## config.mk

```make
export PLATFORM = ihp-sg13g2
export DESIGN_NAME = bitwise_logic_unit
export DESIGN_NICKNAME = d
export VERILOG_FILES = /design/src/rtl/blu_pkg.sv /design/src/rtl/bitwise_logic_core.sv /design/src/rtl/bitwise_logic_unit.sv
export SDC_FILE = /design/constraint.sdc
export NUM_CORES = 1
export LEC_CHECK = 0
export BUFFER_PORTS_ARGS = -buffer_cell sg13g2_buf_2
export CAP_MARGIN = 40
export CORE_ASPECT_RATIO = 1.5
export CORE_MARGIN = 20
export CORE_UTILIZATION = 45
export CTS_CLUSTER_DIAMETER = 30
export CTS_CLUSTER_SIZE = 4
export DETAILED_ROUTE_END_ITERATION = 8
export PLACE_DENSITY = 0.67
export SLEW_MARGIN = 25
export SYNTH_ARGS = -nofsm -noshare
export SYNTH_HDL_FRONTEND = slang
export SYNTH_SLANG_ARGS = --single-unit
export TNS_END_PERCENT = 1
```

## constraint.sdc

```tcl
create_clock -name clk -period 3.7 [get_ports clk]
set_input_delay 0.74 -clock clk [delete_from_list [all_inputs] [get_ports clk]]
set_output_delay 0.74 -clock clk [all_outputs]
set_load 0.005 [all_outputs]
```

## src/rtl/blu_pkg.sv

```systemverilog
// rtl/blu_pkg.sv - shared opcode and buffer-state constants for the bitwise logic unit
//
// Purpose: opcode encodings and the output buffer state encodings.
// The buffer states are the packed pair {main_v, skid_v}.
package blu_pkg;

    localparam int BLU_OP_W = 3;

    typedef logic [BLU_OP_W-1:0] blu_op_t;

    localparam blu_op_t OP_NOT_A  = 3'b000;
    localparam blu_op_t OP_AND    = 3'b001;
    localparam blu_op_t OP_OR     = 3'b010;
    localparam blu_op_t OP_XOR    = 3'b011;
    localparam blu_op_t OP_NAND   = 3'b100;
    localparam blu_op_t OP_NOR    = 3'b101;
    localparam blu_op_t OP_XNOR   = 3'b110;
    localparam blu_op_t OP_PASS_A = 3'b111;

    localparam logic [1:0] BUF_EMPTY = 2'b00;
    localparam logic [1:0] BUF_MAIN  = 2'b10;
    localparam logic [1:0] BUF_FULL  = 2'b11;

endpackage

```

## src/rtl/bitwise_logic_core.sv

```systemverilog
// rtl/bitwise_logic_core.sv - combinational bitwise operation with zero and parity flags
//
// Purpose: computes res = op(a, b) on all WIDTH bits, plus flags.
// Ports:
//   a, b  : WIDTH-bit operands (b unused by NOT_A and PASS_A)
//   op    : operation select (blu_pkg opcodes)
//   res   : WIDTH-bit result
//   zero  : res == 0
//   par   : XOR-reduction of res
module bitwise_logic_core
    import blu_pkg::*;
#(
    parameter int WIDTH = 10
) (
    input  logic [WIDTH-1:0]    a,
    input  logic [WIDTH-1:0]    b,
    input  logic [BLU_OP_W-1:0] op,
    output logic [WIDTH-1:0]    res,
    output logic                zero,
    output logic                par
);

    always_comb begin
        res = a;
        case (op)
            OP_NOT_A:  res = ~a;
            OP_AND:    res = a & b;
            OP_OR:     res = a | b;
            OP_XOR:    res = a ^ b;
            OP_NAND:   res = ~(a & b);
            OP_NOR:    res = ~(a | b);
            OP_XNOR:   res = ~(a ^ b);
            OP_PASS_A: res = a;
            default:   res = a;
        endcase
    end

    assign zero = (res == '0);
    assign par  = ^res;

endmodule

```

## src/rtl/bitwise_logic_unit.sv

```systemverilog
// rtl/bitwise_logic_unit.sv - pipelined bitwise logic unit with valid/ready and skid buffer
//
// Purpose: optional input register, combinational core, 2-entry output
// buffer (main + skid) and a registered in_ready.
// Ports:
//   clk, rst_n                      : clock, asynchronous active-low reset
//   in_valid/in_ready               : operand handshake
//   in_a, in_b, in_op               : operands and opcode
//   out_valid/out_ready             : result handshake
//   out_res, out_zero, out_par      : result and its flags
module bitwise_logic_unit
    import blu_pkg::*;
#(
    parameter int WIDTH  = 10,
    parameter bit REG_IN = 1'b0
) (
    input  logic                clk,
    input  logic                rst_n,
    input  logic                in_valid,
    output logic                in_ready,
    input  logic [WIDTH-1:0]    in_a,
    input  logic [WIDTH-1:0]    in_b,
    input  logic [BLU_OP_W-1:0] in_op,
    output logic                out_valid,
    input  logic                out_ready,
    output logic [WIDTH-1:0]    out_res,
    output logic                out_zero,
    output logic                out_par
);

    // Input stage (stays empty and unused when REG_IN == 0)
    logic                stage_v, stage_v_n, stage_load;
    logic [WIDTH-1:0]    stage_a, stage_b;
    logic [BLU_OP_W-1:0] stage_op;

    // Beat presented to the buffer
    logic                src_valid;
    logic [WIDTH-1:0]    src_a, src_b;
    logic [BLU_OP_W-1:0] src_op;

    logic [WIDTH-1:0]    c_res;
    logic                c_zero, c_par;

    // Output buffer; buf_rdy mirrors !skid_v but is held low during reset
    logic                main_v, skid_v, main_v_n, skid_v_n;
    logic [WIDTH-1:0]    main_res, skid_res;
    logic                main_zero, main_par, skid_zero, skid_par;
    logic                buf_rdy, in_rdy_q;
    logic                acc, pop, load_main, load_skid, skid_to_main;

    assign src_valid = REG_IN ? stage_v  : in_valid;
    assign src_a     = REG_IN ? stage_a  : in_a;
    assign src_b     = REG_IN ? stage_b  : in_b;
    assign src_op    = REG_IN ? stage_op : in_op;

    bitwise_logic_core #(.WIDTH(WIDTH)) u_core (
        .a    (src_a),
        .b    (src_b),
        .op   (src_op),
        .res  (c_res),
        .zero (c_zero),
        .par  (c_par)
    );

    assign acc = src_valid && buf_rdy;
    assign pop = main_v && out_ready;

    always_comb begin
        main_v_n     = main_v;
        skid_v_n     = skid_v;
        load_main    = 1'b0;
        load_skid    = 1'b0;
        skid_to_main = 1'b0;
        case ({main_v, skid_v})
            BUF_EMPTY: begin
                if (acc) begin
                    main_v_n  = 1'b1;
                    load_main = 1'b1;
                end
            end
            BUF_MAIN: begin
                if (acc && pop) begin
                    load_main = 1'b1;
                end else if (acc) begin
                    skid_v_n  = 1'b1;
                    load_skid = 1'b1;
                end else if (pop) begin
                    main_v_n  = 1'b0;
                end
            end
            BUF_FULL: begin
                if (pop) begin
                    skid_v_n     = 1'b0;
                    skid_to_main = 1'b1;
                end
            end
            default: begin
                // {0,1} is unreachable; recover to empty
                main_v_n = 1'b0;
                skid_v_n = 1'b0;
            end
        endcase

        // The stage holds its beat until the buffer takes it
        stage_load = REG_IN && in_valid && in_rdy_q;
        stage_v_n  = REG_IN && (stage_load || (stage_v && !buf_rdy));
    end

    always_ff @(posedge clk or negedge rst_n) begin
        if (!rst_n) begin
            main_v    <= 1'b0;
            skid_v    <= 1'b0;
            buf_rdy   <= 1'b0;
            in_rdy_q  <= 1'b0;
            main_res  <= '0;
            main_zero <= 1'b0;
            main_par  <= 1'b0;
            skid_res  <= '0;
            skid_zero <= 1'b0;
            skid_par  <= 1'b0;
            stage_v   <= 1'b0;
            stage_a   <= '0;
            stage_b   <= '0;
            stage_op  <= '0;
        end else begin
            main_v   <= main_v_n;
            skid_v   <= skid_v_n;
            buf_rdy  <= !skid_v_n;
            // With an input stage, a slot is free unless both stage and skid are occupied
            in_rdy_q <= REG_IN ? !(stage_v_n && skid_v_n) : !skid_v_n;
            stage_v  <= stage_v_n;
            if (load_main) begin
                main_res  <= c_res;
                main_zero <= c_zero;
                main_par  <= c_par;
            end else if (skid_to_main) begin
                main_res  <= skid_res;
                main_zero <= skid_zero;
                main_par  <= skid_par;
            end
            if (load_skid) begin
                skid_res  <= c_res;
                skid_zero <= c_zero;
                skid_par  <= c_par;
            end
            if (stage_load) begin
                stage_a  <= in_a;
                stage_b  <= in_b;
                stage_op <= in_op;
            end
        end
    end

    assign in_ready  = in_rdy_q;
    assign out_valid = main_v;
    assign out_res   = main_res;
    assign out_zero  = main_zero;
    assign out_par   = main_par;

endmodule

```

### After elaboration in Yosys (flattened, before gate mapping)

Cells that the tools add are included.

* eq/ne operators: 13
* multiplexer cells: 23
* bitwise logic cells: 8
* reduce and logical (&&, ||, !) cells: 10

Operators by type and width (count)
* one-hot mux 10 bit (8 select lines): 1
* NOT 10 bit: 4
* two-way mux 10 bit: 2
* two-way mux 1 bit: 17
* equality test 3 bit, second input constant: 4
* AND 10 bit: 1
* logical NOT 10 bit: 1
* OR 10 bit: 1
* XOR reduction 10 bit: 1
* XOR 10 bit: 1
* inequality test 2 bit, second input constant: 4
* equality test 3 x 2 -> 1 bit, second input constant: 2
* one-hot mux 1 bit (3 select lines): 2
* AND reduction 5 bit: 1
* equality test 2 bit, second input constant: 2
* equality test 3 x 1 -> 1 bit, second input constant: 1
* logical AND 1 bit: 3
* logical NOT 3 bit: 1
* logical NOT 2 bit: 1
* one-hot mux 1 bit (2 select lines): 1
* nonzero test 2 bit: 1
* logical NOT 1 bit: 1
* NOT 1 bit: 1

* flip-flop bits (word level): 27
* input port bits: 27
* output and inout port bits: 14
* word-level logic and storage cells: 63

### Logic depth before layout (Yosys ltp)

Gate-level depths: netlist (run 1).

* depth after elaboration: 5
* depth in mapped cells: 11

### Cells and area by module

From an unflattened synthesis (run 1), not the netlist that was laid out.

* cells, all modules: 241
* area total of the unflattened synthesis: 3668.2 sq um

Modules (own cells, without submodules)
* bitwise_logic_unit: instances 1, cells each 92, area an instance 2044.4 sq um, sequential area each 1322.7 sq um
* bitwise_logic_core: instances 1, cells each 149, area an instance 1623.8 sq um, sequential area each 0.0 sq um

### Least setup slack after synthesis (run 1)

OpenSTA, ideal clock, no wires.

* path kind: input port to flip-flop
* start: in in_op[0]
* end: reg skid_par
* library setup time: 128 ps
* arrival time: 1897 ps
* required time: 3572 ps
* path slack: 1674 ps
* stages: 9
* buffers on the path: 2
* path through: buf_8 -> buf_4 -> mux2_1 -> a21o_1 -> a221oi_1 -> xnor2_1 -> xnor2_1 -> xnor2_1 -> a21oi_1

* longest elaborated chain between the ends: 3
* elaborated cells between the ends (all ways): 10

Ends and longest elaborated chain
* start: declaration: RTL line bitwise_logic_unit.sv:23 `input logic [BLU_OP_W-1:0] in_op,`
* equality test 3 bit (tied with other cells): RTL line bitwise_logic_core.sv:25 `case (op)`
* one-hot mux 10 bit (8 select lines) *: RTL line bitwise_logic_core.sv:25
* XOR reduction 10 bit *: RTL line bitwise_logic_core.sv:39 `assign par = ^res;`
* end signal: assignment: RTL line bitwise_logic_unit.sv:144 `skid_par <= c_par;`
* end: declaration: RTL line bitwise_logic_unit.sv:47 `logic main_zero, main_par, skid_zero, skid_par;`

Every way passes the cells marked *; elsewhere a longest branch is shown, timed or not.
A chain may end at the register's enable or synchronous reset.

### Final worst setup path (run 1)

Same ends and word-level chain as after synthesis.

==> results of run 1 <==
-- per-layer routing --
layer,vias to the layer above,wire length [um]
Metal5,-,0
Metal2,822,3555
Metal3,12,2675
Metal1,1027,-
Metal4,0,73
-- final timing paths --
check / from / endpoint / slack, ns / cells after the start
min in group asynchronous: rst_n / in_ready / 0.78 / 1
max: in_op[0] / skid_par / 1.37 / 10
max reg2reg: out_valid / skid_res[1] / 2.26 / 6
max in group asynchronous: rst_n / out_par / 2.41 / 3
min: out_res[4] / out_res[4] / 0.28 / 2
min reg2reg: out_res[4] / out_res[4] / 0.28 / 2
-- cells in the final DEF (no fill, tap or decap) --
master / instances
sg13g2_nand4_1: 2
sg13g2_xor2_1: 1
sg13g2_nor2_1: 34
sg13g2_nor3_1: 1
sg13g2_nand3_1: 5
sg13g2_buf_1: 21
sg13g2_mux2_1: 11
sg13g2_nand3b_1: 3
sg13g2_nand2b_1: 18
sg13g2_and2_1: 10
sg13g2_and3_1: 3
sg13g2_nand2_1: 26
sg13g2_nor4_1: 3
sg13g2_dfrbpq_1: 27
sg13g2_a21oi_1: 22
sg13g2_a21oi_2: 1
sg13g2_o21ai_1: 24
sg13g2_a21o_1: 5
sg13g2_inv_1: 6
sg13g2_or2_1: 7
sg13g2_buf_2: 40
sg13g2_a221oi_1: 16
sg13g2_nor2b_1: 8
sg13g2_buf_4: 5
sg13g2_xnor2_1: 8
sg13g2_a22oi_1: 2
sg13g2_nor2b_2: 1
-- worst min-delay path, cell delays in order, from the launching register on --
cell,delay (ns)
sg13g2_dfrbpq_1,0.18
sg13g2_nand2_1,0.04
sg13g2_o21ai_1,0.04
-- cell families after synthesis --
kind of cell,count (synthesis),synth area share
simple gates,121,0.2823
compound gates,70,0.2067
flops,27,0.3649
mux,11,0.05506
buf+inv,22,0.05506
xor+xnor,9,0.03604
-- state kept, by name, indices dropped and copies added (netlist names) --
| signal | count |
|---|---|
| out_res | 10 |
| skid_res | 10 |
| in_ready | 1 |
| out_par | 1 |
| out_valid | 1 |
| out_zero | 1 |
| skid_par | 1 |
| skid_v | 1 |
| skid_zero | 1 |
-- power groups by stage --
| stage | Combinational, mW | Clock (mW) | Sequential (mW) |
|---|---|---|---|
| after global placement | 0.241 | 0 | 0.564 |
| after CTS | 0.243 | 0.112 | 0.562 |
| after floorplan | 0.156 | 0 | 0.561 |
| final | 0.239 | 0.109 | 0.561 |
| after global routing | 0.270 | 0.123 | 0.567 |
| after detailed placement | 0.242 | 0 | 0.567 |
-- layout make-up --
| cell class | count | area [um2] |
|---|---|---|
| fillers | 464 | 3676 |
| inverters | 5 | 27.22 |
| multi-input cells | 211 | 2103 |
| flip-flops and latches | 27 | 1323 |
| repair buffers | 61 | 515.3 |
| clock inverters | 1 | 5.443 |
| clock buffers | 5 | 72.58 |
-- stage by stage --
step	total power [mW]	hold slack, ns	cells	worst slack (ns)	instance area, um2
floorplan	0.7170	0.2699	260	1.674	3625
global placement	0.8047	0.2718	304	1.172	3968
detailed placement	0.8088	0.2749	304	1.159	3968
CTS	0.9165	0.2874	310	1.367	4046
global route	0.9600	0.2988	310	1.224	4046
finish	0.9079	0.2828	310	1.366	4046
==> flow_metrics.py, run 1 <==
metrics = {
    "setup_path": {
        "timing.critical_path.slowest_cell_delay_ns": 0.32,
        "cp_data_arrival_time_ns": 2.41,
        "worst_path_dominant_cell_family": "compound AO/OA/AOI/OAI gates",
        "crit_required_ns": 3.77,
        "worst_path_most_repeated_cell": "sg13g2_xnor2_1",
        "crit_slowest_cell": "sg13g2_a221oi_1",
        "worstPathCellList": "buf_2, buf_1, buf_1, mux2_1, a21o_1, a221oi_1, xnor2_1, xnor2_1, xnor2_1, a21oi_1",
        "worstSetupEndpointType": "register",
        "crit_path_max_fanout": 8,
        "setup.worst_path.start_class": "input port",
        "worst-setup-path-type": "in2reg",
        "cp.buffers_inverters": 3,
    },
    "floorplanning": {
        "core_area_mm2": 0.007722,
        "die_height_um": 149.9,
        "fp.dieArea_mm2": 0.01698,
        "floorplan.die.width_um": 113.3,
        "number_of_placement_rows": 28,
        "ios": 41,
        "initial_core_util": 0.4695,
        "well_tap_count": 0,
    },
    "clocking": {
        "clock_buffer_count_from_cts": 5,
        "cts.path.max_buffers": 2,
        "worstSkewPairLatency_ns": 0.19,
        "cts_repair_resize_count": 0,
        "htree_levels": 2,
        "tritoncts": "done",
        "cts_hold_buf": 0,
        "clkTransAtPathRegs_ns": 0.05,
        "cts_setup_buffers": 0,
        "clkSinkCount": 27,
        "clock_tree.root_cell": "sg13g2_buf_4",
    },
    "layout": {
        "nNetsFinal": 338,
        "num_antenna_cells": 0,
        "final_util": 0.5240,
        "layout-drive-gt1-share": 0.1516,
        "areaGrowthSynthToFinish_pct": 11.61,
    },
    "logic_synthesis": {
        "synth_seq_cells": 27,
        "synth_most_common_cell": "sg13g2_nor2_1",
        "synthDominantCellAreaShare": 0.3649,
        "synth_warnings": 1,
        "synth_area_leaders": "sg13g2_dfrbpq_1, sg13g2_nor2_1, sg13g2_a221oi_1",
        "syn-mean-instance-area_um2": 13.94,
        "leading_post_synthesis_cells_by_instance_count": "sg13g2_nor2_1, sg13g2_dfrbpq_1, sg13g2_nand2_1",
        "post_synth_instance_area_mm2": 0.003625,
        "postSynthCellCount": 260,
        "synth_top_area_cell": "sg13g2_dfrbpq_1",
        "synth.lib_cells_used.distinct": 28,
        "sequential_share_of_the_synthesized_area": 0.3649,
        "yosys_most_used_dff": "sg13g2_dfrbpq_1",
        "synthesis.nets": 287,
    },
    "drt": {
        "drcViolationCount": 0,
        "route.detailed.vias_per_inst": 6.003,
        "first_iter_violations": 80,
        "vias": 1861,
        "drt-total-wl_um": 6304,
        "firstDrtPassIters": 4,
        "route.antenna.remaining_nets": 0,
        "wl_per_cell_um": 20.34,
    },
    "grt": {
        "grt_start_max_net_pins": 9,
        "grtUsagemetal2": 0.1409,
        "top_usage_layer": "Metal2",
        "global_route_wire_length_before_repair_um": 10500,
        "gr-total-overflow": 0,
        "groute.layer.metal4.usage": 0,
        "via_count_of_the_first_global_routing_pass": 1892,
        "groute.usage.overall": 0.05430,
        "global_route.usage.metal3": 0.08339,
        "antenna_found_initial": 0,
    },
    "timing": {
        "timing.final.setup_violations": 0,
        "slew_headroom": 0.8242,
        "totalNegativeSetupSlack_ns": 0,
        "final.period_utilization": 0.6307,
        "pins_over_their_fanout_limit": 0,
        "setup_repair_after_global_routing_missed_its_margin": "no",
        "final_period_minus_worst_setup_slack_ns": 2.334,
        "actual_slew_at_the_worst_max_slew_pin_ns": 0.4407,
        "final_max_slew_viol_count": 0,
        "fmax_mhz": 428.5,
        "timing_hold_violations_final": 0,
        "final.setup_skew_ns": 0.004601,
    },
    "power": {
        "combinationalPowerShare": 0.263,
        "p_int_uw": 699.7,
        "power_frac_seq": 0.617,
        "irDropWorstVdd_uv": 1845,
        "power_per_cell_area_mw_per_mm2": 224.4,
        "p_leak_nw": 247.8,
        "clkPwrFrac": 0.120,
        "p_sw_uw": 208.0,
        "p_sw_frac": 0.2291,
    },
    "hold_path": {
        "hold_class": "reg2reg",
    },
    "run": {
        "cap_viol_max_count": 0,
    },
    "place": {
        "dp_hpwl_um": 5182,
        "final_estimated_routing_congestion_in_global_placement": 0.5146,
        "port_buffers": 40,
    },
    "status": {
        "status": "finished clean",
    },
}
No activity file was read; power rests on OpenSTA's default activity.
==> run 2: changes to the inputs <==
Clock period 3.7 ns to 2.21 ns, I/O delays scaled along.
==> run 2 against run 1 <==
Power grew 68%. Largest power group unchanged. Clock power rose by 68%. Register-to-register slack lost 1.3 ns. Worst hold slack improved by 0.0020 ns. Final cell count grew 0.97%. Flip-flop and latch count did not move. Global-route usage rose by 0.062 points.
==> flow_metrics.py, run 2 (synthesized netlist as in run 1, its figures left out) <==
metrics = {
    "status": {
        "status": "finished clean",
    },
    "setup_path": {
        "setup.worst_path.start_class": "input port",
        "worst_path_dominant_cell_family": "compound AO/OA/AOI/OAI gates",
        "crit_path_max_fanout": 8,
        "worst-setup-path-type": "in2reg",
        "worst_reg2reg_endpoint": "skid_zero",
        "worstSetupPathDepth": 11,
        "crit_required_ns": 2.28,
        "register_to_register_setup_slack_ns": 0.95,
        "crit_slowest_cell": "sg13g2_a221oi_1",
        "setup.worst_path.end": "skid_par",
        "worstSetupEndpointType": "register",
        "worstPathCellList": "buf_2, buf_8, buf_2, nand2b_1, mux2_1, a21o_1, a221oi_1, xnor2_1, xnor2_1, xnor2_1, a21oi_1",
        "cp.buffers_inverters": 3,
        "critical_path.startpoint": "in_op[2]",
        "cp_data_arrival_time_ns": 1.94,
        "worst_path_most_repeated_cell": "sg13g2_xnor2_1",
        "critical_path.reg2reg.startpoint": "out_valid",
        "worst-r2r-cell-count": 4,
        "timing.critical_path.slowest_cell_delay_ns": 0.31,
    },
    "floorplanning": {
        "initial_core_util": 0.4695,
        "fp.dieArea_mm2": 0.01698,
        "well_tap_count": 0,
        "die_height_um": 149.9,
        "number_of_placement_rows": 28,
        "ios": 41,
        "core_area_mm2": 0.007722,
        "floorplan.die.width_um": 113.3,
    },
    "layout": {
        "most_common_library_cell_in_the_layout_ignoring_fill_and_taps": "sg13g2_buf_2",
        "num_antenna_cells": 0,
        "mostFrequentLayoutCells": "sg13g2_buf_2, sg13g2_nor2_1, sg13g2_dfrbpq_1, sg13g2_nand2_1, sg13g2_o21ai_1",
        "layout-drive-gt1-share": 0.1693,
        "postLayoutCellArea_mm2": 0.004093,
        "areaGrowthSynthToFinish_pct": 12.91,
        "sequential_cell_area_mm2": 0.001323,
        "nNetsFinal": 341,
        "final.fill_count": 492,
        "stdcell_count": 313,
        "multi_input_area_mm2": 0.002103,
    },
    "timing": {
        "timing.final.setup_violations": 0,
        "timing_hold_violations_final": 0,
        "final.setup.worst_slack_ns": 0.3460,
        "pins_over_their_fanout_limit": 0,
        "final.period_utilization": 0.8434,
        "setup_repair_after_global_routing_missed_its_margin": "no",
        "actual_slew_at_the_worst_max_slew_pin_ns": 0.4320,
        "final.setup_skew_ns": 0.004655,
        "slew_headroom": 0.8277,
        "final_max_slew_viol_count": 0,
        "totalNegativeSetupSlack_ns": 0,
        "final_period_minus_worst_setup_slack_ns": 1.864,
        "fmax_mhz": 536.5,
    },
    "power": {
        "p_sw_frac": 0.2300,
        "p_sw_uw": 351.3,
        "power_frac_seq": 0.612,
        "power_per_cell_area_mw_per_mm2": 373.0,
        "p_int_mw": 1.175,
        "combinationalPowerShare": 0.268,
        "p_leak_nw": 239.6,
        "overall_power_mw": 1.527,
        "clkPwrFrac": 0.120,
        "irDropWorstVdd_uv": 2359,
    },
    "drt": {
        "route.antenna.remaining_nets": 0,
        "firstDrtPassIters": 4,
        "vias": 1844,
        "drcViolationCount": 0,
        "first_iter_violations": 93,
        "wl_per_cell_um": 20.48,
        "drt-total-wl_um": 6409,
        "route.detailed.vias_per_inst": 5.891,
    },
    "grt": {
        "grt_start_max_net_pins": 9,
        "gr-total-overflow": 0,
        "antenna_found_initial": 0,
        "global_route_wire_length_before_repair_um": 10570,
        "groute.usage.overall": 0.05492,
        "via_count_of_the_first_global_routing_pass": 1864,
    },
    "hold_path": {
        "hold_path.startpoint": "out_res[5]",
        "hold_class": "reg2reg",
    },
    "place": {
        "port_buffers": 40,
        "dp_worst_setup_slack_ns": 0.1404,
        "dp_hpwl_um": 5209,
        "placed_cell_area_mm2": 0.004015,
        "final_estimated_routing_congestion_in_global_placement": 0.5142,
        "dpl.cell_count": 307,
    },
    "clocking": {
        "clkTransAtPathRegs_ns": 0.05,
        "worstSkewPairLatency_ns": 0.19,
        "cts_repair_resize_count": 0,
        "htree_levels": 2,
        "tritoncts": "done",
        "clock_buffer_count_from_cts": 5,
        "cts_hold_buf": 0,
        "cts_setup_buffers": 0,
        "cts.path.max_buffers": 2,
        "clkSinkCount": 27,
        "clock_tree.root_cell": "sg13g2_buf_4",
    },
    "run": {
        "cap_viol_max_count": 0,
    },
}
==> run 2: worst min-delay path, delay by kind of cell (launching register included) <==
family	cells	cell delay [ns]
AND/OR/NAND/NOR	1	0.03
AO/OA/AOI/OAI	1	0.04
flip-flops	1	0.18
==> run 2: layout make-up <==
class	count	area share
multi-input combinational	211	0.5137
sequential	27	0.3231
timing repair buffer	64	0.1374
clock buffer	5	0.01773
inverter	5	0.006649
clock inverter	1	0.001330
==> run 2: power by group through the flow <==
stage | Clock, mW | Combinational (mW) | Sequential [mW]
floorplan | 0 | 0.261 | 0.939
global placement | 0 | 0.408 | 0.943
detailed placement | 0 | 0.412 | 0.946
CTS | 0.190 | 0.415 | 0.937
global route | 0.208 | 0.460 | 0.949
finish | 0.183 | 0.409 | 0.935
==> run 2: metrics by stage <==
stage | util | hold slack [ns]
2_1_floorplan | - | 0.2699
3_3_place_gp | 0.5200 | 0.2701
3_5_place_dp | 0.5200 | 0.2750
4_1_cts | 0.5301 | 0.2890
5_1_grt | 0.5301 | 0.3039
6_report | 0.5301 | 0.2847
==> run 2: how the worst min path moves through the flow <==
| stage | endpoint | slack (ns) | cells after the start |
|---|---|---|---|
| floorplan | out_res[0] | 0.27 | 2 |
| global placement | out_res[5] | 0.27 | 2 |
| detailed placement | out_res[2] | 0.27 | 2 |
| CTS | out_res[2] | 0.29 | 2 |
| global route | out_res[2] | 0.30 | 2 |
| finish | out_res[5] | 0.28 | 2 |
==> run 2: routing by layer <==
metal | track usage | wire length, um | share of wire | vias up
Metal2 | 0.1481 | 3670 | 0.57 | 782
Metal3 | 0.08014 | 2633 | 0.41 | 25
Metal5 | 0 | 0 | 0 | -
Metal4 | 0 | 104 | 0.016 | 0
Metal1 | - | - | - | 1037
==> run 3: changes to the inputs <==
Clock period 2.21 ns to 1.9 ns, I/O delays scaled along.
==> run 3 against run 2 <==
Clock power is 15% higher. Sequential power is 17% higher. Critical path depth down 1. Worst hold slack worse by 0.0019 ns. Non-clock buffer count is 13 higher. Clock skew shrank 0.0022 ns.
==> flow_metrics.py, run 3 (synthesized netlist as in run 1, its figures left out) <==
metrics = {
    "status": {
        "status": "finished clean",
    },
    "floorplanning": {
        "initial_core_util": 0.4695,
        "number_of_placement_rows": 28,
        "floorplan.die.width_um": 113.3,
        "ios": 41,
        "core_area_mm2": 0.007722,
        "fp.dieArea_mm2": 0.01698,
        "well_tap_count": 0,
        "die_height_um": 149.9,
    },
    "grt": {
        "antenna_found_initial": 0,
        "global_route_wire_length_before_repair_um": 10670,
        "via_count_of_the_first_global_routing_pass": 1879,
        "groute.usage.overall": 0.05486,
        "grt_start_max_net_pins": 9,
        "gr-total-overflow": 0,
    },
    "timing": {
        "pins_over_their_fanout_limit": 0,
        "timing.final.setup_violations": 0,
        "final_max_slew_viol_count": 0,
        "timing_hold_violations_final": 0,
        "setup_repair_after_global_routing_missed_its_margin": "no",
        "actual_slew_at_the_worst_max_slew_pin_ns": 0.4420,
        "fmax_mhz": 597.1,
        "slew_headroom": 0.8237,
        "final.setup_skew_ns": 0.002432,
        "final.period_utilization": 0.8815,
        "final_period_minus_worst_setup_slack_ns": 1.675,
    },
    "layout": {
        "mostFrequentLayoutCells": "sg13g2_buf_2, sg13g2_nor2_1, sg13g2_buf_1, sg13g2_dfrbpq_1, sg13g2_nand2_1",
        "nNetsFinal": 354,
        "layout-drive-gt1-share": 0.1595,
        "stdcell_count": 326,
        "areaGrowthSynthToFinish_pct": 15.62,
        "num_antenna_cells": 0,
        "most_common_library_cell_in_the_layout_ignoring_fill_and_taps": "sg13g2_buf_2",
        "postLayoutCellArea_mm2": 0.004191,
    },
    "power": {
        "p_leak_nw": 235.2,
        "combinationalPowerShare": 0.269,
        "irDropWorstVdd_uv": 2023,
        "p_int_mw": 1.375,
        "power_per_cell_area_mw_per_mm2": 426.3,
        "power_frac_seq": 0.612,
        "clkPwrFrac": 0.118,
        "p_sw_frac": 0.2301,
        "p_sw_uw": 411.2,
    },
    "setup_path": {
        "crit_slowest_cell": "sg13g2_a221oi_1",
        "crit_required_ns": 1.98,
        "crit_path_max_fanout": 7,
        "worstPathCellList": "buf_2, buf_1, nand2b_1, mux2_1, a21o_1, a221oi_1, xnor2_1, xnor2_1, xnor2_1, a21oi_1",
        "worst_path_most_repeated_cell": "sg13g2_xnor2_1",
        "timing.critical_path.slowest_cell_delay_ns": 0.26,
        "cp_data_arrival_time_ns": 1.75,
        "cp.buffers_inverters": 2,
        "worstSetupEndpointType": "register",
        "setup.worst_path.start_class": "input port",
        "worst_path_dominant_cell_family": "compound AO/OA/AOI/OAI gates",
        "worst-setup-path-type": "in2reg",
    },
    "drt": {
        "drt-total-wl_um": 6516,
        "vias": 1917,
        "route.antenna.remaining_nets": 0,
        "firstDrtPassIters": 4,
        "drcViolationCount": 0,
        "first_iter_violations": 124,
        "wl_per_cell_um": 19.99,
        "route.detailed.vias_per_inst": 5.880,
    },
    "place": {
        "dp_hpwl_um": 5362,
        "port_buffers": 40,
        "final_estimated_routing_congestion_in_global_placement": 0.5119,
        "placed_cell_area_mm2": 0.004113,
        "dpl.cell_count": 320,
    },
    "clocking": {
        "worstSkewPairLatency_ns": 0.19,
        "clock_buffer_count_from_cts": 5,
        "clock_tree.root_cell": "sg13g2_buf_4",
        "htree_levels": 2,
        "cts.path.max_buffers": 2,
        "cts_setup_buffers": 0,
        "clkSinkCount": 27,
        "tritoncts": "done",
        "cts_repair_resize_count": 0,
        "clkTransAtPathRegs_ns": 0.05,
        "cts_hold_buf": 0,
    },
    "run": {
        "cap_viol_max_count": 0,
    },
    "hold_path": {
        "hold_class": "reg2reg",
    },
}
run 3: cell count changes in the layout (fill, tap and decap cells not counted):
cell          change
sg13g2_buf_1     +14
sg13g2_buf_2      -2
sg13g2_buf_4      +1
run 3: path summary, 6_finish.rpt:
kind / depth (start not counted) / from / to / slack [ns]
max reg2reg: 5 / out_valid / skid_res[4] / 0.67
max: 10 / in_op[2] / skid_par / 0.23
min in group asynchronous: 1 / rst_n / skid_res[2] / 0.39
min reg2reg: 2 / out_res[1] / out_res[1] / 0.28
min: 2 / out_res[1] / out_res[1] / 0.28
max in group asynchronous: 3 / rst_n / out_res[4] / 1.05
run 3: routing by layer:
layer,track usage,vias up,wire (um)
Metal1,-,1061,-
Metal3,0.08165,26,2674
Metal5,0,-,0
Metal4,0,0,133
Metal2,0.1458,830,3708
run 3: power groups by stage:
stage	sequential [mW]	clock [mW]	combinational, mW
after CTS	1.10	0.217	0.490
after floorplan	1.09	0	0.304
after detailed placement	1.11	0	0.488
after global routing	1.11	0.237	0.541
final	1.09	0.211	0.481
after global placement	1.10	0	0.478
run 3: area by class of cell:
type	count	area, um2
clock buffer	5	72.58
clock inverter	1	5.443
fill	476	3531
inverter	5	27.22
multi-input combinational	211	2103
sequential	27	1323
timing repair buffer	77	660.4
run 3: worst min-delay path, stage by stage (launching register included):
cell	delay (ns)
sg13g2_dfrbpq_1	0.18
sg13g2_nand2_1	0.03
sg13g2_o21ai_1	0.04
run 3: through the flow:
| stage | total power [mW] | setup WS [ns] | TNS, ns | utilization | hold WS, ns |
|---|---|---|---|---|---|
| after global routing | 1.886 | 0.09919 | 0 | 0.5428 | 0.2924 |
| after detailed placement | 1.593 | -0.002950 | -0.002950 | 0.5327 | 0.2750 |
| after global placement | 1.579 | 0.03398 | 0 | 0.5327 | 0.2707 |
| after CTS | 1.803 | 0.2029 | 0 | 0.5428 | 0.2882 |
| after floorplan | 1.396 | 0.2344 | 0 | - | 0.2699 |
| final | 1.787 | 0.2251 | 0 | 0.5428 | 0.2829 |
